$ cat src/rtl/alu_share_arb.sv
// Time-shares one combinational 32-bit ALU between two valid/ready requesters (IDLE/EXEC/RESP).
// Define ALU_SHARE_RR_EN for round-robin arbitration; otherwise port 0 has fixed priority.
module alu_share_arb #(
   parameter int W = 32
) (
   input  logic         clk,
   input  logic         reset,
   input  logic         req_valid0,
   input  logic         req_valid1,
   output logic         req_ready0,
   output logic         req_ready1,
   input  logic [3:0]   req_op0,
   input  logic [3:0]   req_op1,
   input  logic [W-1:0] req_a0,
   input  logic [W-1:0] req_a1,
   input  logic [W-1:0] req_b0,
   input  logic [W-1:0] req_b1,
   output logic         rsp_valid0,
   output logic         rsp_valid1,
   input  logic         rsp_ready0,
   input  logic         rsp_ready1,
   output logic [W-1:0] rsp_result,
   output logic [3:0]   rsp_flags,
   output logic         busy
);

   typedef enum logic [1:0] {IDLE, EXEC, RESP} state_t;

   state_t         state_q, state_d;
   logic [3:0]     op_q, op_d;
   logic [W-1:0]   a_q, a_d, b_q, b_d;
   logic [W-1:0]   result_q, result_d;
   logic [3:0]     flags_q, flags_d;
   logic           gnt_q, gnt_d;
   logic           arb_gnt;
`ifdef ALU_SHARE_RR_EN
   logic           last_grant_q, last_grant_d;
`endif

   logic [W:0]     sum, diff;
   logic [W-1:0]   alu_res;
   logic           alu_c, alu_v, alu_err, alu_z;

   // ALU: driven only by the captured operand registers
   always_comb begin
      sum     = {1'b0, a_q} + {1'b0, b_q};
      diff    = {1'b0, a_q} - {1'b0, b_q};
      alu_res = '0;
      alu_c   = 1'b0;
      alu_v   = 1'b0;
      alu_err = 1'b0;
      case (op_q)
         4'b0000: begin
            alu_res = sum[W-1:0];
            alu_c   = sum[W];
            alu_v   = (a_q[W-1] == b_q[W-1]) && (sum[W-1] != a_q[W-1]);
         end
         4'b1000: begin
            // carry on subtract reports a borrow (A < B unsigned)
            alu_res = diff[W-1:0];
            alu_c   = diff[W];
            alu_v   = (a_q[W-1] != b_q[W-1]) && (diff[W-1] != a_q[W-1]);
         end
         4'b0001: alu_res = a_q & b_q;
         4'b0010: alu_res = a_q | b_q;
         4'b0011: alu_res = ~(a_q | b_q);
         4'b0110: alu_res = {{(W-1){1'b0}}, ($signed(a_q) < $signed(b_q))};
         4'b0111: alu_res = {{(W-1){1'b0}}, (a_q < b_q)};
         4'b1001: alu_res = b_q << 16;
         default: alu_err = 1'b1;
      endcase
      alu_z = (alu_res == '0);
   end

`ifdef ALU_SHARE_RR_EN
   always_comb begin
      if (req_valid0 && req_valid1) arb_gnt = ~last_grant_q;
      else                          arb_gnt = ~req_valid0;
   end
`else
   assign arb_gnt = ~req_valid0;
`endif

   always_comb begin
      state_d    = state_q;
      op_d       = op_q;
      a_d        = a_q;
      b_d        = b_q;
      gnt_d      = gnt_q;
      result_d   = result_q;
      flags_d    = flags_q;
`ifdef ALU_SHARE_RR_EN
      last_grant_d = last_grant_q;
`endif
      req_ready0 = 1'b0;
      req_ready1 = 1'b0;
      rsp_valid0 = 1'b0;
      rsp_valid1 = 1'b0;
      case (state_q)
         IDLE: begin
            if (req_valid0 || req_valid1) begin
               req_ready0 = ~arb_gnt;
               req_ready1 = arb_gnt;
               op_d       = arb_gnt ? req_op1 : req_op0;
               a_d        = arb_gnt ? req_a1  : req_a0;
               b_d        = arb_gnt ? req_b1  : req_b0;
               gnt_d      = arb_gnt;
`ifdef ALU_SHARE_RR_EN
               last_grant_d = arb_gnt;
`endif
               state_d    = EXEC;
            end
         end
         EXEC: begin
            result_d = alu_res;
            flags_d  = {alu_err, alu_c, alu_v, alu_z};
            state_d  = RESP;
         end
         RESP: begin
            rsp_valid0 = ~gnt_q;
            rsp_valid1 = gnt_q;
            if (gnt_q ? rsp_ready1 : rsp_ready0) state_d = IDLE;
         end
         default: state_d = IDLE;
      endcase
   end

   always_ff @(posedge clk or posedge reset) begin
      if (reset) begin
         state_q  <= IDLE;
         op_q     <= '0;
         a_q      <= '0;
         b_q      <= '0;
         gnt_q    <= 1'b0;
         result_q <= '0;
         flags_q  <= '0;
`ifdef ALU_SHARE_RR_EN
         last_grant_q <= 1'b1;
`endif
      end else begin
         state_q  <= state_d;
         op_q     <= op_d;
         a_q      <= a_d;
         b_q      <= b_d;
         gnt_q    <= gnt_d;
         result_q <= result_d;
         flags_q  <= flags_d;
`ifdef ALU_SHARE_RR_EN
         last_grant_q <= last_grant_d;
`endif
      end
   end

   assign rsp_result = result_q;
   assign rsp_flags  = flags_q;
   assign busy       = (state_q != IDLE);

endmodule
$ cat config.mk
export PLATFORM = ihp-sg13g2
export DESIGN_NAME = alu_share_arb
export DESIGN_NICKNAME = d
export VERILOG_FILES = /design/src/rtl/alu_share_arb.sv
export SDC_FILE = /design/constraint.sdc
export NUM_CORES = 1
export LEC_CHECK = 0
export BUFFER_PORTS_ARGS = -buffer_cell sg13g2_buf_2
export CELL_PAD_IN_SITES_DETAIL_PLACEMENT = 1
export CELL_PAD_IN_SITES_GLOBAL_PLACEMENT = 2
export CORE_ASPECT_RATIO = 0.7
export CORE_MARGIN = 24
export CORE_UTILIZATION = 39
export DETAILED_ROUTE_END_ITERATION = 10
export HOLD_SLACK_MARGIN = 0.08
export PLACE_DENSITY = 0.86
export SLEW_MARGIN = 0
export SYNTH_ARGS = -nofsm -noshare
export SYNTH_HDL_FRONTEND = slang
export SYNTH_SLANG_ARGS = --single-unit
$ cat constraint.sdc
create_clock -name clk -period 5 [get_ports clk]
set_input_delay 1 -clock clk [delete_from_list [all_inputs] [get_ports clk]]
set_output_delay 1 -clock clk [all_outputs]
set_load 0.02 [all_outputs]
==> impl_metrics.py, run 1 <==
metrics = {
    "outcome": {
        "status": "finished with violations",
        "violations": "max-fanout violations",
    },
    "sta": {
        "worst-slew-pin-transition_ps": 547.5,
        "final_max_slew_viol_count": 0,
        "drv_fanout": 1,
        "clock.fmax_mhz": 277.0,
        "worst_hold_slack_ps": 279.3,
        "finalSetupViolations": 0,
        "hold_violations": 0,
        "setup_slack_ps": 1390,
        "fin_crit_sh_pct": 72.19,
        "rsz0062_at_grt": "false",
        "finClkSkew_ps": 10.59,
        "tns_ps": 0,
        "slew_headroom_pct": 78.16,
        "period_needed_ps": 3610,
    },
    "critical_path": {
        "reg2reg_slack_ps": 1390,
        "crit_fanout": 8,
        "rr_endpoint": "rsp_flags[0]",
        "arrival_ps": 3800,
        "worstPathRequired_ps": 5190,
        "cp-startpoint": "b_q[0]",
        "path_class": "flip-flop to flip-flop",
        "r2r_cells": 16,
        "end_kind": "flip-flop",
        "crit_end": "rsp_flags[0]",
        "r2r-start": "b_q[0]",
        "start_kind": "flip-flop",
    },
    "power": {
        "switching_share_pct": 48.37,
        "p_comb_share_pct": 61.5,
        "p_leak_nw": 1589,
        "power.share.sequential_pct": 28.0,
        "p_switching_mw": 3.474,
        "clock_power_share_pct": 10.5,
        "worst_ir_drop_vdd_v": 0.006624,
        "p_int_mw": 3.707,
        "power.density_nw_per_um2": 335.3,
    },
    "min_path": {
        "min_path_type": "flip-flop to flip-flop",
    },
    "route": {
        "wl_metal2_um": 27370,
        "post-route-drc-count": 0,
        "ant_nets": 0,
        "wl_um": 61860,
        "wl_metal3_um": 33020,
        "via_count": 11810,
        "firstDrtPassIters": 5,
        "wl_metal4_um": 1372,
        "vias_per_cell": 6.682,
        "first_iter_violations": 621,
        "wl_per_cell_um": 34.99,
    },
    "global_route": {
        "grt_pass1_vias": 12570,
        "grt_util_all_layers_pct": 10.93,
        "gr-total-overflow": 0,
        "grt_max_degree": 17,
        "antenna_found_initial": 0,
        "grt_pass1_wl_um": 92100,
    },
    "flow_run": {
        "max-cap-violations": 0,
    },
    "logic_synthesis": {
        "netlist_area_um2": 19120,
        "synth_cell_type_count": 34,
        "synth_warnings": 1,
        "synth_cells": 1565,
        "syn_area_per_cell_um2": 12.22,
        "ys_seq_area_share_pct": 27.41,
        "synth_nets": 1707,
        "ys_ff_latch": 107,
    },
    "layout": {
        "fillers": 3620,
        "final_util_pct": 44.63,
        "seq_area_um2": 5242,
        "synthToLayoutAreaGrowth_pct": 12.00,
        "drive_gt1_share_pct": 11.65,
        "nNetsFinal": 1907,
        "multiInputGateArea_um2": 12360,
        "stdcell_count": 1768,
        "antenna_cells": 0,
    },
    "die": {
        "dieArea_um2": 72940,
        "die_w_um": 312.7,
        "initial_core_util_pct": 39.85,
        "io_pins": 183,
        "taps": 0,
        "rows": 48,
        "core_area_um2": 47990,
        "die_h_um": 233.3,
    },
    "clock_tree": {
        "h-tree-depth": 4,
        "worstSkewPairLatency_ps": 320,
        "cts.sinks": 107,
        "clk_pin_slew_worst_paths_ps": 30,
        "tritoncts": "built",
        "cts_setup_buffers": 0,
        "ctsResizeCount": 0,
        "clockBufferDepth": 2,
        "hold_buffers": 0,
        "numCtsBuffers": 17,
        "clockRootBuffer": "buf_8",
    },
    "placed_design": {
        "place_hpwl_um": 52290,
        "placedCellCount": 1746,
        "pre_cts_ws_ps": 1500,
        "numPortBuffers": 182,
        "gp_congestion": 0.5566,
    },
}
==> cells in the mapped netlist (all sizes together) <==
cell type / n / share of area [%]
nand2: 177 / 6.7
o21ai: 177 / 8.4
a21oi: 161 / 7.6
nor2: 157 / 6.0
buf: 148 / 6.3
dfrbpq: 107 / 27
mux2: 71 / 6.7
nor3: 71 / 3.4
inv: 59 / 1.7
and2: 56 / 2.7
a221oi: 49 / 3.7
a22oi: 39 / 2.2
nand2b: 39 / 1.9
nand3: 37 / 1.8
xnor2: 35 / 2.7
nand4: 30 / 1.7
nor2b: 28 / 1.3
nor4: 27 / 1.5
a21o: 26 / 1.7
or2: 22 / 1.0
xor2: 21 / 1.6
and3: 9 / 0.60
nand3b: 9 / 0.60
or3: 7 / 0.46
and4: 3 / 0.23
==> area by class of cell <==
cell class,instances,area share (%)
inverter,59,1.499
timing repair buffer,329,12.69
multi-input combinational,1251,57.71
clock inverter,5,0.1271
sequential,107,24.47
clock buffer,17,3.499
==> power by group through the flow <==
stage | combinational, mW | sequential [mW] | clock, mW
detailed placement | 4.30 | 2.02 | 0
floorplan | 3.23 | 1.82 | 0
CTS | 4.33 | 2.01 | 0.761
finish | 4.42 | 2.01 | 0.751
global route | 4.83 | 2.05 | 0.796
global placement | 4.20 | 2.00 | 0
==> state kept, by name, indices dropped and copies added (netlist names) <==
name and cells:
rsp_result 32, op_q 4, a_q 32, rsp_flags 4, b_q 32, state_q 2
gnt_q 1
==> critical path, stage by stage, from the launching register on <==
cell and delay [ps]:
dfrbpq_1 180, buf_1 160, nor2b_1 180, a221oi_1 140
o21ai_1 250, nand3_1 330, a21oi_1 250, o21ai_1 240
a221oi_1 310, nor3_2 180, xor2_1 130, a221oi_1 260
and3_1 180, nand4_1 200, nor4_1 240, nand4_1 150
o21ai_1 100
==> metal layers <==
layer / share of wire (%) / vias to the layer above / global-route usage, %
Metal5: 0.15 / - / 0
Metal2: 44 / 5595 / 22.31
Metal1: - / 5949 / -
Metal3: 53 / 256 / 21.22
Metal4: 2.2 / 14 / 0.2047
==> per-stage QoR <==
stage | total power [mW] | area (um^2)
3_5_place_dp | 6.320 | 20640
3_3_place_gp | 6.200 | 20640
2_1_floorplan | 5.047 | 19120
6_report | 7.183 | 21420
5_1_grt | 7.680 | 21420
4_1_cts | 7.097 | 21420
==> placed cells by master, fill, tap and decap left out, types with 2 or more instances in the layout <==
cell / n
a22oi_1: 39
a21oi_1: 161
a221oi_1: 49
nor2b_1: 28
inv_1: 64
mux2_1: 71
nand4_1: 30
dfrbpq_1: 107
nor3_2: 2
a21o_1: 25
o21ai_1: 177
nand3_1: 37
nand2_1: 176
xor2_1: 21
nor2_2: 2
nor3_1: 69
nor2_1: 155
xnor2_1: 35
nand2b_1: 39
buf_1: 147
or3_1: 7
buf_2: 182
buf_16: 16
or2_1: 22
nor4_1: 27
and2_1: 56
and3_1: 8
and4_1: 3
nand3b_1: 9
==> cells by family after synthesis <==
group	Yosys count	share of synthesized area, %
AND/OR/NAND/NOR	672	29.95
multiplexers	71	6.737
AO/OA/AOI/OAI	452	23.70
flip-flops	107	27.41
buffers and inverters	207	7.951
XOR/XNOR	56	4.251
==> how the worst min path moves through the flow <==
stage              startpoint             end  cells past startpoint
2_1_floorplan      state_q[1]      state_q[1]                      2
3_3_place_gp   rsp_result[14]  rsp_result[14]                      2
3_5_place_dp   rsp_result[15]  rsp_result[15]                      2
4_1_cts          rsp_flags[3]    rsp_flags[3]                      2
5_1_grt          rsp_flags[3]    rsp_flags[3]                      2
6_report         rsp_flags[3]    rsp_flags[3]                      2
Note: power is estimated with default switching activity, not from simulation.
==> run 2: changes to the inputs <==
--- a/config.mk
+++ b/config.mk
@@ -10,10 +10,10 @@
 export CELL_PAD_IN_SITES_GLOBAL_PLACEMENT = 2
 export CORE_ASPECT_RATIO = 0.7
 export CORE_MARGIN = 24
-export CORE_UTILIZATION = 39
+export CORE_UTILIZATION = 36
 export DETAILED_ROUTE_END_ITERATION = 10
 export HOLD_SLACK_MARGIN = 0.08
-export PLACE_DENSITY = 0.86
+export PLACE_DENSITY = 0.8
 export SLEW_MARGIN = 0
 export SYNTH_ARGS = -nofsm -noshare
 export SYNTH_HDL_FRONTEND = slang
==> constraint.sdc (replaced) <==
create_clock -name clk -period 3.65 [get_ports clk]
set_input_delay 0.73 -clock clk [delete_from_list [all_inputs] [get_ports clk]]
set_output_delay 0.73 -clock clk [all_outputs]
set_load 0.02 [all_outputs]
==> impl_metrics.py, run 2 (synthesis results as in run 1) <==
metrics = {
    "sta": {
        "worst-slew-pin-transition_ps": 651.1,
        "drv_fanout": 1,
        "slew_headroom_pct": 74.03,
        "setup_slack_ps": 296.5,
        "finClkSkew_ps": 9.936,
        "fin_crit_sh_pct": 91.88,
        "tns_ps": 0,
        "hold_violations": 0,
        "period_needed_ps": 3353,
        "finalSetupViolations": 0,
        "final_max_slew_viol_count": 0,
        "clock.fmax_mhz": 298.2,
        "rsz0062_at_grt": "false",
    },
    "clock_tree": {
        "clk_pin_slew_worst_paths_ps": 30,
        "tritoncts": "built",
        "clockBufferDepth": 2,
        "numCtsBuffers": 17,
        "clockRootBuffer": "buf_8",
        "h-tree-depth": 4,
        "cts.sinks": 107,
        "worstSkewPairLatency_ps": 320,
    },
    "min_path": {
        "whs_path_depth": 2,
        "min_from": "rsp_result[11]",
        "min_path_type": "flip-flop to flip-flop",
        "min_to": "rsp_result[11]",
    },
    "placed_design": {
        "pre_cts_ws_ps": 242.3,
        "gp_congestion": 0.5662,
        "place_hpwl_um": 55060,
        "numPortBuffers": 182,
    },
    "global_route": {
        "grt_pass1_wl_um": 94810,
        "grt_util_all_layers_pct": 10.66,
        "antenna_found_initial": 0,
        "gr-total-overflow": 0,
        "grt_pass1_vias": 12910,
        "grt_max_degree": 17,
    },
    "route": {
        "first_iter_violations": 634,
        "wl_um": 64510,
        "via_count": 11970,
        "post-route-drc-count": 0,
        "ant_nets": 0,
        "firstDrtPassIters": 5,
        "vias_per_cell": 6.643,
        "wl_per_cell_um": 35.80,
    },
    "layout": {
        "antenna_cells": 0,
        "final_util_pct": 41.73,
        "synthToLayoutAreaGrowth_pct": 13.43,
        "drive_gt1_share_pct": 11.76,
        "final_cell_mix": "buf_2, o21ai_1, nand2_1, buf_1, a21oi_1",
        "layout_commonest_cell": "buf_2",
        "nNetsFinal": 1941,
    },
    "die": {
        "die_h_um": 240.8,
        "taps": 0,
        "rows": 50,
        "dieArea_um2": 77900,
        "io_pins": 183,
        "initial_core_util_pct": 36.79,
        "die_w_um": 323.5,
        "core_area_um2": 51980,
    },
    "critical_path": {
        "crit_chain": "buf_1 > nor2b_1 > a221oi_1 > o21ai_1 > nand3_1 > a21oi_1 > o21ai_1 > a221oi_1 > nor3_2 > xor2_1 > a221oi_1 > and3_1 > nand4_1 > nor4_2 > nand4_1 > o21ai_1",
        "reg2reg_slack_ps": 300,
        "start_kind": "flip-flop",
        "critPathBufInv": 1,
        "slowest_delay_ps": 330,
        "crit_fanout": 7,
        "arrival_ps": 3540,
        "r2r_cells": 16,
        "cp_top_family": "compound AO/OA/AOI/OAI gates",
        "rr_endpoint": "rsp_flags[0]",
        "crit_slowest_cell": "a221oi_1",
        "path_depth": 16,
        "worstPathRequired_ps": 3830,
        "end_kind": "flip-flop",
        "r2r-start": "b_q[0]",
        "path_class": "flip-flop to flip-flop",
    },
    "power": {
        "power.density_nw_per_um2": 461.3,
        "p_leak_nw": 1810,
        "worst_ir_drop_vdd_v": 0.008081,
        "finalPower_mw": 10.01,
    },
    "outcome": {
        "status": "finished with violations",
        "violations": "max-fanout violations",
    },
    "flow_run": {
        "max-cap-violations": 0,
    },
}
run 2: cell count changes in the layout (fill, tap and decap cells not counted), sizes merged:
cell	change
buf	+34
run 2: worst max-delay path by stage:
stage,start,endpoint
after floorplan,reset,a_q[0]
after global placement,b_q[11],rsp_flags[0]
after detailed placement,b_q[0],rsp_flags[0]
after CTS,b_q[0],rsp_flags[0]
after global routing,b_q[0],rsp_flags[0]
final,b_q[0],rsp_flags[0]
run 2: cell type report:
| type | instances | area [um^2] |
|---|---|---|
| clock buffers | 17 | 749.3 |
| clock inverters | 5 | 27.22 |
| fillers | 3976 | 30290 |
| inverters | 59 | 321.1 |
| multi-input cells | 1251 | 12370 |
| flip-flops and latches | 107 | 5242 |
| repair buffers | 363 | 2979 |
run 2: tightest hold or removal path: stages (launching register included):
cell	delay (ps)
dfrbpq_1	180
nand2_1	30
o21ai_1	40
run 2: timing repair:
action | CTS | global route
setup buffers | 0 | 6
hold buffers | 0 | 0
gates resized for setup | 0 | 1
endpoints found under the setup margin | 0 | 1
run 2: per-layer routing:
layer   global-route usage (%)  part of all wire [%]  routed length (um)
Metal4                 0.05447                   1.8                1181
Metal3                   21.36                    54               34950
Metal5                  0.1589                  0.62                 397
Metal2                   20.86                    43               27980
run 2: where the power goes:
group	internal, mW	switching [mW]	total [mW]
Sequential	2.30	0.429	2.73
Clock	0.662	0.361	1.02
Combinational	2.20	4.05	6.25
Total	5.16	4.84	10.0
run 2: metrics by stage:
stage                     std cells  hold WS [ps]  area, um^2
final                          1802         283.6       21690
after global routing           1802         298.8       21690
after CTS                      1796         289.7       21630
after detailed placement       1774         279.7       20860
after global placement         1774         272.1       20860
after floorplan                1565         316.0       19120
